$ cat config.mk
export PLATFORM = asap7
export DESIGN_NAME = fetch_controller_flat
export DESIGN_NICKNAME = d
export VERILOG_FILES = /design/src/rtl/fetch_pkg.sv /design/src/rtl/fetch_controller_if.sv /design/src/rtl/fetch_controller_pc_register.sv /design/src/rtl/fetch_controller.sv /design/src/flat_wrapper.sv
export SDC_FILE = /design/constraint.sdc
export NUM_CORES = 1
export LEC_CHECK = 0
export BUFFER_PORTS_ARGS = -buffer_cell BUFx4_ASAP7_75t_R
export CORE_UTILIZATION = 40
export CORNER = BC
export DETAILED_ROUTE_END_ITERATION = 7
export GPL_ROUTABILITY_DRIVEN = 1
export MAX_ROUTING_LAYER = M5
export PLACE_DENSITY = 0.73
export SLEW_MARGIN = 20
export SYNTH_ARGS = -nofsm -noshare
export SYNTH_HDL_FRONTEND = slang
export SYNTH_HIERARCHICAL = 1
export SYNTH_MINIMUM_KEEP_SIZE = 0
export SYNTH_SLANG_ARGS = --single-unit
$ cat constraint.sdc
# times in ps, capacitances in fF
create_clock -name clk -period 220 [get_ports clk]
set_clock_uncertainty 10 [all_clocks]
set_input_delay 11 -clock clk [delete_from_list [all_inputs] [get_ports clk]]
set_output_delay 11 -clock clk [all_outputs]
set_load 0.5 [all_outputs]
$ cat src/rtl/fetch_pkg.sv
// Shared types and constants for the instruction fetch controller.
package fetch_pkg;

  typedef enum logic [1:0] {
    IDLE   = 2'd0,
    REQ    = 2'd1,
    WAIT   = 2'd2,
    ISSUED = 2'd3
  } fetch_state_t;

  localparam int unsigned INSTR_BYTES = 4;
  localparam int unsigned MAX_XLEN    = 64;

  // Clears the byte-offset bits of a redirect target; slice to XLEN at use.
  localparam logic [MAX_XLEN-1:0] PC_ALIGN_MASK = ~(64'(INSTR_BYTES - 1));

endpackage

$ cat src/rtl/fetch_controller_if.sv
// Fetch controller bus: imem req/ready/rvalid, IR load, decode/execute handshake.
interface fetch_controller_if #(
  parameter int unsigned XLEN = 32
);
  logic            run;
  logic            mem_req;
  logic [XLEN-1:0] mem_addr;
  logic            mem_req_ready;
  logic            mem_rvalid;
  logic            ir_enable;
  logic            instr_valid;
  logic            instr_done;
  logic            redirect_valid;
  logic [XLEN-1:0] redirect_pc;
  logic [XLEN-1:0] pc;
  logic            fetch_error;

  modport master (
    input  run, mem_req_ready, mem_rvalid, instr_done, redirect_valid, redirect_pc,
    output mem_req, mem_addr, ir_enable, instr_valid, pc, fetch_error
  );

  modport slave (
    output run, mem_req_ready, mem_rvalid, instr_done, redirect_valid, redirect_pc,
    input  mem_req, mem_addr, ir_enable, instr_valid, pc, fetch_error
  );
endinterface

$ cat src/rtl/fetch_controller_pc_register.sv
// Program counter: aligned redirect load takes priority over sequential increment.
module pc_register
  import fetch_pkg::*;
#(
  parameter int unsigned     XLEN     = 32,
  parameter logic [XLEN-1:0] RESET_PC = '0
) (
  input  logic            clk,
  input  logic            reset,
  input  logic            load,
  input  logic            increment,
  input  logic [XLEN-1:0] target,
  output logic [XLEN-1:0] pc
);

  logic [XLEN-1:0] pc_q, pc_d;

  always_comb begin
    pc_d = pc_q;
    if (load) begin
      pc_d = target & PC_ALIGN_MASK[XLEN-1:0];
    end else if (increment) begin
      // Wraps modulo 2^XLEN by construction.
      pc_d = pc_q + XLEN'(INSTR_BYTES);
    end
  end

  always_ff @(posedge clk) begin
    if (!reset) begin
      pc_q <= RESET_PC;
    end else begin
      pc_q <= pc_d;
    end
  end

  assign pc = pc_q;

endmodule

$ cat src/rtl/fetch_controller.sv
// Instruction fetch sequencer: IDLE -> REQ -> WAIT -> ISSUED with redirect squash.
// Optional imem timeout (sticky fetch_error) enabled by defining FETCH_TIMEOUT_EN.
module fetch_controller
  import fetch_pkg::*;
#(
  parameter int unsigned     XLEN           = 32,
  parameter logic [XLEN-1:0] RESET_PC       = '0,
  parameter int unsigned     TIMEOUT_CYCLES = 16
) (
  input logic                clk,
  input logic                reset,
  fetch_controller_if.master bus
);

  fetch_state_t    state_q, state_d;
  logic            squash_q, squash_d;
  logic            timeout_hit;
  logic            fetch_error_q;
  logic            pc_load, pc_inc;
  logic [XLEN-1:0] pc;

`ifdef FETCH_TIMEOUT_EN
  localparam int unsigned TmoW = (TIMEOUT_CYCLES > 1) ? $clog2(TIMEOUT_CYCLES) : 1;

  logic [TmoW-1:0] tmo_q, tmo_d;
  logic            fetch_error_d;

  assign timeout_hit = (state_q == WAIT) && !bus.mem_rvalid &&
                       (tmo_q == TmoW'(TIMEOUT_CYCLES - 1));

  always_comb begin
    tmo_d         = ((state_q == WAIT) && (state_d == WAIT)) ? tmo_q + 1'b1 : '0;
    fetch_error_d = fetch_error_q | timeout_hit;
  end

  always_ff @(posedge clk) begin
    if (!reset) begin
      tmo_q         <= '0;
      fetch_error_q <= 1'b0;
    end else begin
      tmo_q         <= tmo_d;
      fetch_error_q <= fetch_error_d;
    end
  end
`else
  logic unused_timeout;
  assign unused_timeout = ^TIMEOUT_CYCLES;
  assign timeout_hit    = 1'b0;
  assign fetch_error_q  = 1'b0;
`endif

  always_ff @(posedge clk) begin
    if (!reset) begin
      state_q  <= IDLE;
      squash_q <= 1'b0;
    end else begin
      state_q  <= state_d;
      squash_q <= squash_d;
    end
  end

  always_comb begin
    state_d  = state_q;
    squash_d = squash_q;
    unique case (state_q)
      IDLE: begin
        // A latched fetch_error keeps the FSM parked until reset.
        if (bus.run && !fetch_error_q) state_d = REQ;
      end
      REQ: begin
        if (bus.mem_req_ready) begin
          state_d  = WAIT;
          squash_d = bus.redirect_valid;
        end else if (!bus.run) begin
          state_d = IDLE;
        end
      end
      WAIT: begin
        if (bus.mem_rvalid) begin
          squash_d = 1'b0;
          state_d  = (squash_q || bus.redirect_valid) ? REQ : ISSUED;
        end else begin
          if (bus.redirect_valid) squash_d = 1'b1;
          if (timeout_hit) begin
            state_d  = IDLE;
            squash_d = 1'b0;
          end
        end
      end
      ISSUED: begin
        if (bus.instr_done) state_d = bus.run ? REQ : IDLE;
      end
      default: state_d = IDLE;
    endcase
  end

  always_comb begin
    bus.mem_req     = (state_q == REQ);
    bus.mem_addr    = pc;
    bus.pc          = pc;
    // A redirect arriving with the data also makes that data stale.
    bus.ir_enable   = (state_q == WAIT) && bus.mem_rvalid && !squash_q && !bus.redirect_valid;
    bus.instr_valid = (state_q == ISSUED);
    bus.fetch_error = fetch_error_q;
    pc_load         = bus.redirect_valid && ((state_q != ISSUED) || bus.instr_done);
    pc_inc          = (state_q == ISSUED) && bus.instr_done && !bus.redirect_valid;
  end

  pc_register #(
    .XLEN     (XLEN),
    .RESET_PC (RESET_PC)
  ) u_pc_register (
    .clk       (clk),
    .reset     (reset),
    .load      (pc_load),
    .increment (pc_inc),
    .target    (bus.redirect_pc),
    .pc        (pc)
  );

endmodule
$ cat src/flat_wrapper.sv
// flat-port wrapper written by rule: the top's interface ports become plain ports
module fetch_controller_flat import fetch_pkg::*;
#(
  parameter int unsigned     XLEN           = 32,
  parameter logic [XLEN-1:0] RESET_PC       = '0,
  parameter int unsigned     TIMEOUT_CYCLES = 16
)
  (clk, reset, bus_run, bus_mem_req_ready, bus_mem_rvalid, bus_instr_done, bus_redirect_valid, bus_redirect_pc, bus_mem_req, bus_mem_addr, bus_ir_enable, bus_instr_valid, bus_pc, bus_fetch_error);
  fetch_controller_if #(.XLEN(XLEN)) bus_i ();
  input logic clk;
  input logic reset;
  input wire logic [$bits(bus_i.run)-1:0] bus_run;
  input wire logic [$bits(bus_i.mem_req_ready)-1:0] bus_mem_req_ready;
  input wire logic [$bits(bus_i.mem_rvalid)-1:0] bus_mem_rvalid;
  input wire logic [$bits(bus_i.instr_done)-1:0] bus_instr_done;
  input wire logic [$bits(bus_i.redirect_valid)-1:0] bus_redirect_valid;
  input wire logic [$bits(bus_i.redirect_pc)-1:0] bus_redirect_pc;
  output wire logic [$bits(bus_i.mem_req)-1:0] bus_mem_req;
  output wire logic [$bits(bus_i.mem_addr)-1:0] bus_mem_addr;
  output wire logic [$bits(bus_i.ir_enable)-1:0] bus_ir_enable;
  output wire logic [$bits(bus_i.instr_valid)-1:0] bus_instr_valid;
  output wire logic [$bits(bus_i.pc)-1:0] bus_pc;
  output wire logic [$bits(bus_i.fetch_error)-1:0] bus_fetch_error;
  assign bus_i.run = bus_run;
  assign bus_i.mem_req_ready = bus_mem_req_ready;
  assign bus_i.mem_rvalid = bus_mem_rvalid;
  assign bus_i.instr_done = bus_instr_done;
  assign bus_i.redirect_valid = bus_redirect_valid;
  assign bus_i.redirect_pc = bus_redirect_pc;
  assign bus_mem_req = bus_i.mem_req;
  assign bus_mem_addr = bus_i.mem_addr;
  assign bus_ir_enable = bus_i.ir_enable;
  assign bus_instr_valid = bus_i.instr_valid;
  assign bus_pc = bus_i.pc;
  assign bus_fetch_error = bus_i.fetch_error;
  fetch_controller #(.XLEN(XLEN), .RESET_PC(RESET_PC), .TIMEOUT_CYCLES(TIMEOUT_CYCLES)) u_core (.clk(clk), .reset(reset), .bus(bus_i));
endmodule
$ cat asap7_excerpts/config.mk
# Excerpt of asap7/config.mk
# A value set with ?= is a default, which the design's own settings replace.
export DONT_USE_CELLS          = *x1p*_ASAP7* *xp*_ASAP7*
export DONT_USE_CELLS          += SDF* ICG*
export PLACE_DENSITY ?= 0.60
export MIN_ROUTING_LAYER       ?= M2
export MIN_CLK_ROUTING_LAYER   ?= M4
export MAX_ROUTING_LAYER       ?= M7
$ cat asap7_excerpts/tech.lef
# Excerpt of asap7/lef/asap7_tech_1x_201209.lef
LAYER M1
  TYPE ROUTING ;
  DIRECTION VERTICAL ;
  PITCH 0.036 ;
  WIDTH 0.018 ;
END M1
LAYER M2
  TYPE ROUTING ;
  DIRECTION HORIZONTAL ;
  WIDTH 0.018 ;
  PITCH 0.045 0.036 ;
END M2
LAYER M3
  TYPE ROUTING ;
  DIRECTION VERTICAL ;
  PITCH 0.036 ;
  WIDTH 0.018 ;
END M3
LAYER M4
  TYPE ROUTING ;
  DIRECTION HORIZONTAL ;
  PITCH 0.048 ;
  WIDTH 0.024 ;
END M4
LAYER M5
  TYPE ROUTING ;
  DIRECTION VERTICAL ;
  PITCH 0.048 ;
  WIDTH 0.024 ;
END M5
LAYER M6
  TYPE ROUTING ;
  DIRECTION HORIZONTAL ;
  PITCH 0.064 ;
  WIDTH 0.032 ;
END M6
LAYER M7
  TYPE ROUTING ;
  DIRECTION VERTICAL ;
  PITCH 0.064 ;
  WIDTH 0.032 ;
  TYPE ROUTING ;
  DIRECTION VERTICAL ;
END M7
# Excerpt of asap7/lef/asap7sc7p5t_28_R_1x_220121a.lef
SITE asap7sc7p5t
  CLASS CORE ;
  SIZE 0.054 BY 0.270 ;
END asap7sc7p5t
$ cat asap7_excerpts/setRC.tcl
# Excerpt of asap7/setRC.tcl
# kohm/um and fF/um, for estimates until the routed wires are extracted.
set_layer_rc -layer M2 -resistance 4.62311E-02 -capacitance 1.84542E-01
set_layer_rc -layer M3 -resistance 3.63251E-02 -capacitance 1.53955E-01
set_layer_rc -layer M4 -resistance 2.03083E-02 -capacitance 1.89434E-01
set_layer_rc -layer M5 -resistance 1.93005E-02 -capacitance 1.71593E-01
set_layer_rc -layer M6 -resistance 1.18619E-02 -capacitance 1.76146E-01
set_layer_rc -layer M7 -resistance 1.25311E-02 -capacitance 1.47030E-01
set_wire_rc -signal -resistance 3.23151E-02 -capacitance 1.73323E-01
set_wire_rc -clock -resistance 5.13971E-02 -capacitance 1.44549E-01
$ cat asap7_excerpts/cells.lib
/* An excerpt, not the whole library; the values are those that the flow read. Cells: for some kinds
   of gate, the type with the most total area after synthesis of the first run. It also covers part
   of the worst setup path after layout of the first run. Delay tables are given for some arcs of
   that path, cut to the rows and columns near its slews and loads. Of an arc's conditions, only
   those that set its delay on the path are kept. Units and nominal conditions, the same in each
   file, are given once. Everything else is left out. */
/* asap7/lib/NLDM/asap7sc7p5t_AO_RVT_FF_nldm_211120.lib.gz */
library (asap7sc7p5t_AO_RVT_FF_nldm_211120) {
  delay_model : table_lookup;
  capacitive_load_unit (1,ff);
  leakage_power_unit : "1pW";
  time_unit : "1ps";
  voltage_unit : "1V";
  input_threshold_pct_fall : 50;
  input_threshold_pct_rise : 50;
  nom_temperature : 0;
  nom_voltage : 0.77;
  output_threshold_pct_fall : 50;
  output_threshold_pct_rise : 50;
  slew_lower_threshold_pct_fall : 10;
  slew_lower_threshold_pct_rise : 10;
  slew_upper_threshold_pct_fall : 90;
  slew_upper_threshold_pct_rise : 90;
  operating_conditions (PVT_0P77V_0C) {
    process : 1;
    temperature : 0;
    voltage : 0.77;
  }
  lu_table_template (delay_template_7x7_x1) {
    variable_1 : input_net_transition;
    variable_2 : total_output_net_capacitance;
  }
  cell (AO22x1_ASAP7_75t_R) {
    area : 0.13122;
    leakage_power () {
      value : 71.8776;
    }
    pin (Y) {
      direction : output;
      function : "(A1 * A2) + (B1 * B2)";
    }
    pin (A1) {
      direction : input;
      capacitance : 0.415121;
      rise_capacitance : 0.415121;
      fall_capacitance : 0.414887;
    }
    pin (A2) {
      direction : input;
      capacitance : 0.451093;
      rise_capacitance : 0.445555;
      fall_capacitance : 0.451093;
    }
    pin (B1) {
      direction : input;
      capacitance : 0.439486;
      rise_capacitance : 0.439486;
      fall_capacitance : 0.434294;
    }
    pin (B2) {
      direction : input;
      capacitance : 0.466129;
      rise_capacitance : 0.466129;
      fall_capacitance : 0.465552;
    }
  }
  cell (AO32x1_ASAP7_75t_R) {
    area : 0.11664;
    pin (Y) {
      direction : output;
      function : "(A1 * A2 * A3) + (B1 * B2)";
      timing () {
        related_pin : "A2";
        timing_sense : positive_unate;
        timing_type : combinational;
        when : "(A1 * A3 * B1 * !B2)";
        cell_fall (delay_template_7x7_x1) {
          index_1 ("5, 10");
          index_2 ("0.72, 1.44");
          values ( \
            "20.2424, 22.6815", \
            "21.3967, 23.839" \
          );
        }
      }
    }
    pin (A1) {
      direction : input;
      capacitance : 0.555933;
      rise_capacitance : 0.551033;
      fall_capacitance : 0.555933;
    }
    pin (A2) {
      direction : input;
      capacitance : 0.469737;
      rise_capacitance : 0.469737;
      fall_capacitance : 0.466388;
    }
    pin (A3) {
      direction : input;
      capacitance : 0.517448;
      rise_capacitance : 0.517448;
      fall_capacitance : 0.513832;
    }
    pin (B1) {
      direction : input;
      capacitance : 0.485909;
      rise_capacitance : 0.485159;
      fall_capacitance : 0.485909;
    }
    pin (B2) {
      direction : input;
      capacitance : 0.443089;
      rise_capacitance : 0.443089;
      fall_capacitance : 0.437955;
    }
  }
}
/* asap7/lib/NLDM/asap7sc7p5t_INVBUF_RVT_FF_nldm_220122.lib.gz */
library (asap7sc7p5t_INVBUF_RVT_FF_nldm_211120) {
  cell (BUFx2_ASAP7_75t_R) {
    area : 0.0729;
    leakage_power () {
      value : 86.9786;
    }
    pin (Y) {
      direction : output;
      function : "A";
    }
    pin (A) {
      direction : input;
      capacitance : 0.577042;
      rise_capacitance : 0.577042;
      fall_capacitance : 0.576706;
    }
  }
  cell (INVx1_ASAP7_75t_R) {
    area : 0.04374;
    leakage_power () {
      value : 32.6162;
    }
    pin (Y) {
      direction : output;
      function : "!A";
    }
    pin (A) {
      direction : input;
      capacitance : 0.683716;
      rise_capacitance : 0.683678;
      fall_capacitance : 0.683716;
    }
  }
}
/* asap7/lib/NLDM/asap7sc7p5t_SIMPLE_RVT_FF_nldm_211120.lib.gz */
library (asap7sc7p5t_SIMPLE_RVT_FF_nldm_250407) {
  lu_table_template (delay_template_7x7) {
    variable_1 : input_net_transition;
    variable_2 : total_output_net_capacitance;
  }
  cell (OR2x2_ASAP7_75t_R) {
    area : 0.08748;
    pin (Y) {
      direction : output;
      function : "(A) + (B)";
      timing () {
        related_pin : "A";
        timing_sense : positive_unate;
        timing_type : combinational;
        cell_fall (delay_template_7x7) {
          index_1 ("20, 40, 80");
          index_2 ("1.44, 2.88, 5.76");
          values ( \
            "20.041, 22.4971, 26.5933", \
            "23.4809, 26.0188, 30.2268", \
            "28.4383, 31.1127, 35.4661" \
          );
        }
      }
    }
    pin (A) {
      direction : input;
      capacitance : 0.574119;
      rise_capacitance : 0.561511;
      fall_capacitance : 0.574119;
    }
    pin (B) {
      direction : input;
      capacitance : 0.572042;
      rise_capacitance : 0.572042;
      fall_capacitance : 0.571471;
    }
  }
  cell (OR4x1_ASAP7_75t_R) {
    area : 0.10206;
    cell_leakage_power : 68.2901;
    leakage_power () {
      value : 68.2901;
    }
    pin (Y) {
      direction : output;
      function : "(A) + (B) + (C) + (D)";
      timing () {
        related_pin : "A";
        timing_sense : positive_unate;
        timing_type : combinational;
        cell_fall (delay_template_7x7) {
          index_1 ("40, 80");
          index_2 ("5.76, 11.52");
          values ( \
            "46.0905, 60.2347", \
            "53.4889, 67.9403" \
          );
        }
      }
    }
    pin (A) {
      direction : input;
      capacitance : 0.65693;
      rise_capacitance : 0.65693;
      fall_capacitance : 0.65538;
    }
    pin (B) {
      direction : input;
      capacitance : 0.613645;
      rise_capacitance : 0.602144;
      fall_capacitance : 0.613645;
    }
    pin (C) {
      direction : input;
      capacitance : 0.612334;
      rise_capacitance : 0.599666;
      fall_capacitance : 0.612334;
    }
    pin (D) {
      direction : input;
      capacitance : 0.630443;
      rise_capacitance : 0.61667;
      fall_capacitance : 0.630443;
    }
  }
  cell (OR5x1_ASAP7_75t_R) {
    area : 0.11664;
    pin (Y) {
      direction : output;
      function : "(A) + (B) + (C) + (D) + (E)";
      timing () {
        related_pin : "D";
        timing_sense : positive_unate;
        timing_type : combinational;
        cell_fall (delay_template_7x7) {
          index_1 ("5, 10, 20");
          index_2 ("5.76, 11.52");
          values ( \
            "47.8413, 62.5728", \
            "48.7728, 63.4906", \
            "50.4247, 65.15" \
          );
        }
      }
    }
    pin (A) {
      direction : input;
      capacitance : 0.56734;
      rise_capacitance : 0.56734;
      fall_capacitance : 0.565436;
    }
    pin (B) {
      direction : input;
      capacitance : 0.522478;
      rise_capacitance : 0.511084;
      fall_capacitance : 0.522478;
    }
    pin (C) {
      direction : input;
      capacitance : 0.520474;
      rise_capacitance : 0.508527;
      fall_capacitance : 0.520474;
    }
    pin (D) {
      direction : input;
      capacitance : 0.52088;
      rise_capacitance : 0.508005;
      fall_capacitance : 0.52088;
    }
    pin (E) {
      direction : input;
      capacitance : 0.561649;
      rise_capacitance : 0.547954;
      fall_capacitance : 0.561649;
    }
  }
}
/* asap7/lib/NLDM/asap7sc7p5t_SEQ_RVT_FF_nldm_220123.lib */
library (asap7sc7p5t_SEQ_RVT_FF_nldm_220123) {
  lu_table_template (delay_template_7x7) {
    variable_1 : input_net_transition;
    variable_2 : total_output_net_capacitance;
  }
  cell (DFFHQNx1_ASAP7_75t_R) {
    area : 0.2916;
    leakage_power () {
      value : 150.698;
    }
    pin (QN) {
      direction : output;
      function : "IQN";
      timing () {
        related_pin : "CLK";
        timing_sense : non_unate;
        timing_type : rising_edge;
        cell_fall (delay_template_7x7) {
          index_1 ("20, 40");
          index_2 ("1.44, 2.88");
          values ( \
            "40.0331, 45.8049", \
            "43.9543, 49.7248" \
          );
        }
      }
    }
    pin (CLK) {
      direction : input;
      capacitance : 0.52201;
      rise_capacitance : 0.517449;
      fall_capacitance : 0.52201;
    }
    pin (D) {
      direction : input;
      capacitance : 0.62135;
      rise_capacitance : 0.62135;
      fall_capacitance : 0.619256;
    }
    ff (IQN,IQNN) {
      clocked_on : "CLK";
      next_state : "!D";
    }
  }
}
# Use of the excerpt's cells after synthesis of the first run
# synth_cell_usage
lib_cell	count	total_area_um2
DFFHQNx1	33	9.623
BUFx2	52	3.791
OR4x1	25	2.552
AO22x1	15	1.968
AO32x1	16	1.866
INVx1	38	1.662
OR2x2	15	1.312
OR5x1	6	0.700
other types (24)	135	14.740
total	335	38.214

# Cell delays on the worst setup path of the routed design of the first run
# Loads are pin plus wire capacitance. Wire resistance can move a delay away from a plain table lookup.
# layout_launch
path_kind	register to register
launch_clk_at_ps	37.0
# layout_path_arcs
lib_cell	arc	edge_in_out	input_wire_delay_ps	input_transition_ps	load_cap_fF	cell_delay_ps
DFFHQNx1	CLK -> QN	rise -> fall	0.0	22.0	1.63	41.1
OR5x1	D -> Y	fall -> fall	0.2	18.5	10.32	60.4
OR4x1	A -> Y	fall -> fall	2.5	63.6	8.50	56.8
OR2x2	A -> Y	fall -> fall	0.7	51.0	0.51	23.2
AO32x1	A2 -> Y	fall -> fall	0.0	6.7	0.73	20.7
# layout_capture
t_arrival_ps	242.7
t_required_ps	248.2
path_slack_ps	5.5

==> flow_summary.toml, run 1 <==
[finish]
final-seq-area_um2 = 9.623
layout_commonest_cell = "BUFx4"
final_util = 0.5630
antennaDiodeCount = 0
multi_input_area_um2 = 22.09
area_delta_synth_final_pct = 35.33
fillCellCount = 523
drive_gt1_frac = 0.5000
final_nets = 489
design_area_um2 = 51.72
final_cell_mix = "BUFx4 (99), BUFx2 (46), INVx1 (38)"

[drt]
vias = 3484
drc = 0
viasPerCell = 6.700
wl_m3_um = 451
wl_per_cell_um = 1.819
m4_wirelength_um = 102
ant_nets = 0
drtIter0Drc = 40
first_pass_iters = 4
wl_m2_um = 357
wl_um = 946

[die]
die_h_um = 11.77
start_util = 0.4160
num_io_pins = 107
core-area_um2 = 91.85
row_count = 35
die_area_um2 = 138.6
die_x_um = 11.77

[place]
place_hpwl_um = 726.8
place_congestion = 0.5833
dpl-instance-area_um2 = 48.25
portBuffers = 99

[setup_path]
start_kind = "flip-flop"
ff2ff_setup_slack_ps = 6
worstSetupPathType = "flip-flop to flip-flop"
required_ps = 248
r2r_cells = 4
cp-end-kind = "flip-flop"
reg2reg_from = "u_core/u_pc_register/pc[8]$_SDFFE_PN0P_"
path_max_fanout = 11
r2r_end = "u_core/u_pc_register/pc[23]$_SDFFE_PN0P_"
arrival_ps = 243

[logic_synthesis]
synth_top_area_cell = "DFFHQNx1"
async_flop_share = 0
synth-seq-cells = 33
synth_cells = 335
synth_top_area_share = 0.2518
syn_avg_cell_area_um2 = 0.1141
synthFlopType = "DFFHQNx1"
netlist_area_um2 = 38.21
ys_seq_area_frac = 0.2518
yosys-top-cells-area = "DFFHQNx1 (25%), BUFx2 (9.9%), OR4x1 (6.7%), AO22x1 (5.2%), AO32x1 (4.9%)"
ys.warnings.count = 34
synth.distinct_cells = 32

[pwr]
powerDensity_nw_per_um2 = 10840
p_seq_frac = 0.454
p_switching_uw = 158.0
switching_share = 0.2818
leakage_uw = 0.03229
intPower_uw = 402.8
pwr-share-comb = 0.323
power_frac_clock = 0.223
peakVddDrop_mv = 3.337

[sta]
finalHoldViolations = 0
finalCriticalPeriod_ps = 214.5
setup_viol = 0
fin_tns_setup_ps = 0
slew_violations = 0
slew_headroom = 0.7867
finalCritPeriodShare = 0.9749
grt_setup_unrepaired = "false"
worst_pin_slew_ps = 68.24
fmax_mhz = 4663
whs_ps = 2.115

[clock_network]
htreeDepth = 2
root_buffer = "BUFx2"
clock_path_buffers = 2
clock-sinks = 33
ctsResizeCount = 0
cts-buffers-inserted = 5
path_clk_slew_ps = 23
clock_latency_ps = 38
cts_tree = "built"

[global_routing]
grt_max_degree = 41
grt_pass1_wl_um = 1515
grt_pass1_vias = 3458
grt_remaining_overflow = 0
grt_use_total = 0.1076

[outcome]
status = "finished, final reports clean"

[worst_hold_path]
holdPathEnd = "u_core/u_pc_register/pc[22]$_SDFFE_PN0P_"
hold_class = "primary input to flip-flop"
hold_path_depth = 5
min_from = "bus_redirect_pc[22]"

[flow_run]
cap_violations = 0
## power groups by stage
stage / Clock, uW / Combinational, uW / Sequential, uW
floorplan: 0 / 94.0 / 265
global placement: 0 / 165 / 263
detailed placement: 0 / 166 / 263
CTS: 123 / 182 / 254
global route: 130 / 190 / 255
finish: 125 / 181 / 254
## metal layers
metal  part of all wire  global-route usage  vias to the layer above
M7                    0                   -                        -
M6                    0                   -                        0
M5                0.037             0.02148                        0
M4                 0.11             0.03128                       49
M3                 0.48              0.1662                      237
M2                 0.38              0.1826                     1822
M1                    -                   -                     1376
## flip-flops by register name, indices dropped and copies added (netlist names)
signal                   flops
u_core/u_pc_register/pc     30
u_core/squash_q              1
u_core/state_q               2
## cells in the mapped netlist, types with 5 or more instances
master	instances
OAI21x1	11
OR4x1	25
DFFHQNx1	33
BUFx2	52
AND3x1	9
INVx1	38
OR3x1	17
AO21x1	6
NAND2x1	10
AND4x1	7
XNOR2x2	5
AND2x2	12
OR5x1	6
OA21x2	6
NOR2x1	15
NOR3x1	7
OR2x2	15
AO22x1	15
AO32x1	16
## logic make-up (layout without fill, tap and decap cells)
group / count (synthesis) / count (layout) / share of synthesized area
AND/OR/NAND/NOR: 124 / 124 / 0.3144
flip-flops: 33 / 33 / 0.2518
AO/OA/AOI/OAI: 71 / 71 / 0.2381
XOR/XNOR: 6 / 6 / 0.02556
other: 2 / 3 / 0.002289
buffers and inverters: 99 / 213 / 0.1679
## metrics by stage
stage / worst slack, ps / instances / total power [uW]
finish: 5.527 / 520 / 560.9
global route: 0.7796 / 520 / 575.1
CTS: 8.201 / 520 / 560.0
detailed placement: 3.985 / 473 / 429.0
global placement: 6.099 / 473 / 427.8
floorplan: 5.948 / 336 / 358.7
## cell type report
class	count	share of cell area
Tap cell	70	0.03947
Inverter	40	0.03440
Clock buffer	7	0.01071
Tie cell	3	0.002537
Sequential cell	33	0.1861
Multi-Input combinational cell	201	0.4271
Timing Repair Buffer	166	0.2997
## critical path, stage by stage, from the launching register on
cell      delay (ps)
DFFHQNx1          41
OR5x1             60
OR4x1             57
OR2x2             23
AO32x1            21
## timing repair
| action | CTS | global route |
|---|---|---|
| setup buffers | 0 | 0 |
| endpoints found under the hold margin | 31 | 0 |
| endpoints found under the setup margin | 0 | 0 |
| hold buffers | 40 | 0 |
## how the worst max path moves through the flow
stage | start | slack, ps | cells after the start | end
detailed placement | u_core/u_pc_register/pc[9]$_SDFFE_PN0P_ | 4 | 4 | u_core/u_pc_register/pc[23]$_SDFFE_PN0P_
finish | u_core/u_pc_register/pc[8]$_SDFFE_PN0P_ | 6 | 4 | u_core/u_pc_register/pc[23]$_SDFFE_PN0P_
global route | u_core/u_pc_register/pc[9]$_SDFFE_PN0P_ | 0.8 | 4 | u_core/u_pc_register/pc[27]$_SDFFE_PN0P_
floorplan | u_core/state_q[0]$_SDFFE_PN0P_ | 6 | 8 | u_core/u_pc_register/pc[14]$_SDFFE_PN0P_
global placement | u_core/u_pc_register/pc[9]$_SDFFE_PN0P_ | 6 | 4 | u_core/u_pc_register/pc[23]$_SDFFE_PN0P_
CTS | u_core/u_pc_register/pc[9]$_SDFFE_PN0P_ | 8 | 4 | u_core/u_pc_register/pc[27]$_SDFFE_PN0P_
No activity file was read; power rests on OpenSTA's default activity.
==> run 2, diff against run 1 <==
--- a/config.mk
+++ b/config.mk
@@ -6,12 +6,13 @@
 export NUM_CORES = 1
 export LEC_CHECK = 0
 export BUFFER_PORTS_ARGS = -buffer_cell BUFx4_ASAP7_75t_R
-export CORE_UTILIZATION = 40
+export CORE_MARGIN = 0.75
+export CORE_UTILIZATION = 52
 export CORNER = BC
 export DETAILED_ROUTE_END_ITERATION = 7
 export GPL_ROUTABILITY_DRIVEN = 1
 export MAX_ROUTING_LAYER = M5
-export PLACE_DENSITY = 0.73
+export PLACE_DENSITY_LB_ADDON = 0.12
 export SLEW_MARGIN = 20
 export SYNTH_ARGS = -nofsm -noshare
 export SYNTH_HDL_FRONTEND = slang
==> run 2 against run 1 <==
  * Non-clock buffer count is 11 higher
  * Largest cell class unchanged
  * Via count up 1.5%
  * Highest routed layer unchanged
  * Critical path depth is 3 higher
  * Total power is 7.9% higher
  * First-iteration DRC count increased by 10%
  * Hold slack worse by 1.3 ps
  * Largest power group unchanged
  * Cell count rose by 0.77%
  * Critical endpoint is now u_core/u_pc_register/pc[18]$_SDFFE_PN0P_
  * Clock-buffer cell count grew 1
  * Sequential cell count is the same
  * Critical path type unchanged
==> flow_summary.toml, run 2 (same netlist as run 1, synthesis figures left out) <==
[outcome]
status = "finished, final reports clean"

[sta]
setup_viol = 0
fin_tns_setup_ps = 0
finalCritPeriodShare = 0.9693
fin_ws_ps = 6.757
finalCriticalPeriod_ps = 213.2
grt_setup_unrepaired = "false"
slew_violations = 0
fmax_mhz = 4689
finalHoldViolations = 0
slew_headroom = 0.8012
worst_pin_slew_ps = 63.63

[worst_hold_path]
min_from = "reset"
holdPathEnd = "u_core/u_pc_register/pc[6]$_SDFFE_PN0P_"
hold_path_depth = 2
hold_class = "primary input to flip-flop"

[place]
place_hpwl_um = 674.3
dpl.cell_count = 468
place_congestion = 0.6268
dpl-instance-area_um2 = 48.22
preCtsSetupSlack_ps = 12.81
portBuffers = 99

[clock_network]
path_clk_slew_ps = 25
hold_buffers = 45
clock_path_buffers = 2
cts-buffers-inserted = 5
cts_setup_buffers = 0
cts_tree = "built"
root_buffer = "BUFx2"
clock-sinks = 33
ctsResizeCount = 0
clock_latency_ps = 39
htreeDepth = 2

[drt]
viasPerCell = 6.750
drc = 0
wl_per_cell_um = 1.767
wl_um = 926
drtIter0Drc = 44
ant_nets = 0
vias = 3537
first_pass_iters = 4

[flow_run]
cap_violations = 0

[finish]
layout_commonest_cell = "BUFx4"
design_area_um2 = 52.55
final_nets = 500
final_util = 0.7358
antennaDiodeCount = 0
drive_gt1_frac = 0.5130
fin_cells = 524
area_delta_synth_final_pct = 37.51
largest_reg_flops = 30
final_cell_mix = "BUFx4 (99), BUFx2 (53), INVx1 (38)"

[setup_path]
cp-end-kind = "flip-flop"
max_stage_delay_ps = 43
path_max_fanout = 6
worstSetupStartpoint = "u_core/u_pc_register/pc[7]$_SDFFE_PN0P_"
reg2reg_from = "u_core/u_pc_register/pc[7]$_SDFFE_PN0P_"
path_cells = "OR5x1, BUFx3, OR3x1, BUFx3, OR4x1, AND4x1, BUFx2"
worstSetupPathType = "flip-flop to flip-flop"
r2r_end = "u_core/u_pc_register/pc[18]$_SDFFE_PN0P_"
ff2ff_setup_slack_ps = 7
start_kind = "flip-flop"
cp_common_cell = "BUFx3"
cp_slowest_cell = "OR5x1"
required_ps = 248
r2r_cells = 7
arrival_ps = 242

[global_routing]
grt_pass1_wl_um = 1527
grt_remaining_overflow = 0
grt_pass1_vias = 3492
grt_use_total = 0.1493
grt_max_degree = 41

[pwr]
p_seq_frac = 0.420
switching_share = 0.2710
p_switching_uw = 164.0
powerDensity_nw_per_um2 = 11520
leakage_uw = 0.03323
pwr-share-comb = 0.306
intPower_uw = 441.1
peakVddDrop_mv = 2.895
power_frac_clock = 0.274

[die]
core-area_um2 = 71.41
die_x_um = 10.07
row_count = 31
die_area_um2 = 101.4
die_h_um = 10.07
start_util = 0.5351
num_io_pins = 107
## run 2: changes by cell type in the layout (fill, tap and decap cells not counted)
cell,previous run,this run
BUFx2,46,53
BUFx4f,1,2
BUFx3,25,29
BUFx6f,2,1
BUFx12,0,1
## run 2: metal layers
| layer | wire, um | vias up | GRT usage |
|---|---|---|---|
| M3 | 439 | 235 | 0.2304 |
| M4 | 90 | 55 | 0.02923 |
| M2 | 354 | 1848 | 0.2606 |
| M6 | 0 | 0 | - |
| M5 | 40 | 0 | 0.03726 |
| M1 | - | 1399 | - |
| M7 | 0 | - | - |
## run 2: worst max-delay path, delay by kind of cell (launching register included)
kind | cells | cell delay, ps
buf+inv | 3 | 54
flops | 1 | 42
simple gates | 4 | 104
## run 2: area by class of cell
cell class | count | area, um2
Tie cell | 3 | 0.1312
Fill cell | 374 | 18.87
Clock buffer | 8 | 0.8311
Inverter | 40 | 1.779
Timing Repair Buffer | 177 | 16.29
Sequential cell | 33 | 9.623
Multi-Input combinational cell | 201 | 22.09
Tap cell | 62 | 1.808
## run 2: worst max path at each step
stage / end / slack (ps)
6_report: u_core/u_pc_register/pc[18]$_SDFFE_PN0P_ / 7
3_5_place_dp: u_core/u_pc_register/pc[15]$_SDFFE_PN0P_ / 13
2_1_floorplan: u_core/u_pc_register/pc[14]$_SDFFE_PN0P_ / 6
3_3_place_gp: u_core/u_pc_register/pc[15]$_SDFFE_PN0P_ / 15
4_1_cts: u_core/u_pc_register/pc[18]$_SDFFE_PN0P_ / 8
5_1_grt: u_core/u_pc_register/pc[18]$_SDFFE_PN0P_ / 0.2
## run 2: power by group through the flow
| stage | sequential [uW] | clock (uW) | combinational [uW] |
|---|---|---|---|
| global route | 255 | 173 | 193 |
| CTS | 254 | 167 | 184 |
| floorplan | 265 | 0 | 94.0 |
| finish | 254 | 166 | 185 |
| detailed placement | 262 | 0 | 166 |
| global placement | 262 | 0 | 165 |
## run 2: per-stage QoR
stage / hold slack [ps] / power [uW]
2_1_floorplan: 3.601 / 358.7
3_3_place_gp: 21.13 / 427.1
3_5_place_dp: 21.36 / 428.5
4_1_cts: 0.2533 / 604.8
5_1_grt: 0.4267 / 621.7
6_report: 0.8522 / 605.1
==> run 3, diff against run 2 <==
==> constraint.sdc (replaced) <==
# times in ps, capacitances in fF
create_clock -name clk -period 220 [get_ports clk]
set_clock_uncertainty 10 [all_clocks]
set_input_delay 22 -clock clk [delete_from_list [all_inputs] [get_ports clk]]
set_output_delay 22 -clock clk [all_outputs]
set_load 0.5 [all_outputs]
==> run 3 against run 2 <==
  * Sequential power is essentially flat
  * Setup slack gained 7.5 ps
  * Cell count down 7.3%
  * Hold slack better by 0.89 ps
  * Combinational power fell by 9%
  * Register-to-register slack improved by 8 ps
  * Routed wire length down 5.9%
  * Critical path depth did not move
  * Largest power group unchanged
==> flow_summary.toml, run 3 (same netlist as run 1, synthesis figures left out) <==
[outcome]
status = "finished, final reports clean"

[global_routing]
grt_max_degree = 41
grt_remaining_overflow = 0
grt_pass1_wl_um = 1392
grt_pass1_vias = 3136
grt_use_total = 0.1367

[drt]
wl_um = 871
drtIter0Drc = 82
m4_wirelength_um = 96
ant_nets = 0
first_pass_iters = 4
wl_m3_um = 386
viasPerCell = 6.879
drc = 0
wl_per_cell_um = 1.792
vias = 3343
wl_m2_um = 354

[sta]
fin_tns_setup_ps = 0
fmax_mhz = 4861
worst_pin_slew_ps = 65.95
finalCritPeriodShare = 0.9351
finalCriticalPeriod_ps = 205.7
finalHoldViolations = 0
grt_setup_unrepaired = "false"
slew_headroom = 0.7939
setup_viol = 0
slew_violations = 0

[die]
row_count = 31
num_io_pins = 107
core-area_um2 = 71.41
start_util = 0.5351
die_h_um = 10.07
die_area_um2 = 101.4
die_x_um = 10.07

[setup_path]
required_ps = 241
cp-end-kind = "flip-flop"
path_cells = "NOR2x1, AND3x1, INVx1, BUFx3, OR3x1, NAND2x1, AO32x1"
arrival_ps = 226
path_max_fanout = 12
max_stage_delay_ps = 43
cp_slowest_cell = "DFFHQNx1"
r2r_cells = 7
reg2reg_from = "u_core/state_q[1]$_SDFFE_PN0P_"
start_kind = "flip-flop"
r2r_end = "u_core/u_pc_register/pc[6]$_SDFFE_PN0P_"
ff2ff_setup_slack_ps = 14
worstSetupPathType = "flip-flop to flip-flop"

[pwr]
leakage_uw = 0.03111
peakVddDrop_mv = 3.181
powerDensity_nw_per_um2 = 11090

[finish]
area_delta_synth_final_pct = 29.65
layout_commonest_cell = "BUFx4"
final_nets = 462
antennaDiodeCount = 0
design_area_um2 = 49.54
largest_reg_flops = 30
drive_gt1_frac = 0.4693
final_cell_mix = "BUFx4 (99), INVx1 (38), DFFHQNx1 (33)"

[clock_network]
cts_tree = "built"
clock_latency_ps = 38
htreeDepth = 2
clock_path_buffers = 2
cts-buffers-inserted = 5
path_clk_slew_ps = 22
root_buffer = "BUFx2"
clock-sinks = 33

[place]
place_congestion = 0.6190
place_hpwl_um = 659.4
dpl-instance-area_um2 = 48.01
portBuffers = 99

[flow_run]
cap_violations = 0

[worst_hold_path]
hold_path_depth = 3
min_from = "bus_redirect_pc[14]"
hold_class = "primary input to flip-flop"
holdPathEnd = "u_core/u_pc_register/pc[14]$_SDFFE_PN0P_"
==> run 3: changes by cell type in the layout (fill, tap and decap cells not counted) <==
cell / change
BUFx12: -1
BUFx2: -32
BUFx3: -4
BUFx4f: -2
BUFx6f: +1
==> run 3: worst max-delay path, delay by kind of cell, from the launching register on <==
kind,cells,cell delay [ps]
and+or+nand+nor,4,70
buffers and inverters,2,55
DFF,1,43
AOI/OAI and AO/OA,1,18
==> run 3: cell type report <==
type / count / area, um2
fill: 389 / 21.87
multi-input combinational: 201 / 22.09
clock buffer: 8 / 0.5832
tap: 62 / 1.808
inverter: 40 / 1.779
timing repair buffer: 139 / 13.53
tie: 3 / 0.1312
sequential: 33 / 9.623
==> run 3: what timing repair did <==
action | 4_1_cts | 5_1_grt
setup buffers | 0 | 0
hold buffers | 9 | 4
gates resized for setup | 0 | 0
hold endpoints to repair | 9 | 4
==> run 3: metal layers <==
metal,global-route usage,vias up,part of all wire
M5,0.02752,0,0.038
M4,0.03938,54,0.11
M1,-,1324,-
M6,-,0,0
M2,0.2537,1729,0.41
M7,-,-,0
M3,0.1932,236,0.44
==> run 3: per-stage QoR <==
stage / instances / power [uW] / utilization / setup slack (ps) / hold slack (ps)
3_3_place_gp: 465 / 426.0 / 0.6723 / 13.88 / 32.02
3_5_place_dp: 465 / 426.8 / 0.6723 / 12.76 / 32.10
5_1_grt: 486 / 565.6 / 0.6938 / 9.568 / 0.1360
6_report: 486 / 549.3 / 0.6938 / 14.29 / 1.739
2_1_floorplan: 336 / 358.7 / - / 5.948 / 14.60
4_1_cts: 482 / 548.9 / 0.6897 / 15.82 / 0.5303
==> run 3: how the worst max path moves through the flow <==
stage | from | endpoint | slack (ps) | depth (start not counted)
after floorplan | u_core/state_q[0]$_SDFFE_PN0P_ | u_core/u_pc_register/pc[14]$_SDFFE_PN0P_ | 6 | 8
after global placement | u_core/state_q[0]$_SDFFE_PN0P_ | u_core/u_pc_register/pc[15]$_SDFFE_PN0P_ | 14 | 6
after detailed placement | u_core/state_q[1]$_SDFFE_PN0P_ | u_core/u_pc_register/pc[15]$_SDFFE_PN0P_ | 13 | 6
after CTS | u_core/state_q[1]$_SDFFE_PN0P_ | u_core/u_pc_register/pc[6]$_SDFFE_PN0P_ | 16 | 7
after global routing | u_core/state_q[0]$_SDFFE_PN0P_ | u_core/u_pc_register/pc[6]$_SDFFE_PN0P_ | 10 | 7
final | u_core/state_q[1]$_SDFFE_PN0P_ | u_core/u_pc_register/pc[6]$_SDFFE_PN0P_ | 14 | 7
==> run 3: power breakdown <==
part	internal [uW]	switching, uW	leakage, uW
combinational	106	62.1	0.0254
sequential	240	14.7	0.00535
clock	47.9	78.0	0.000348
total	395	155	0.0311
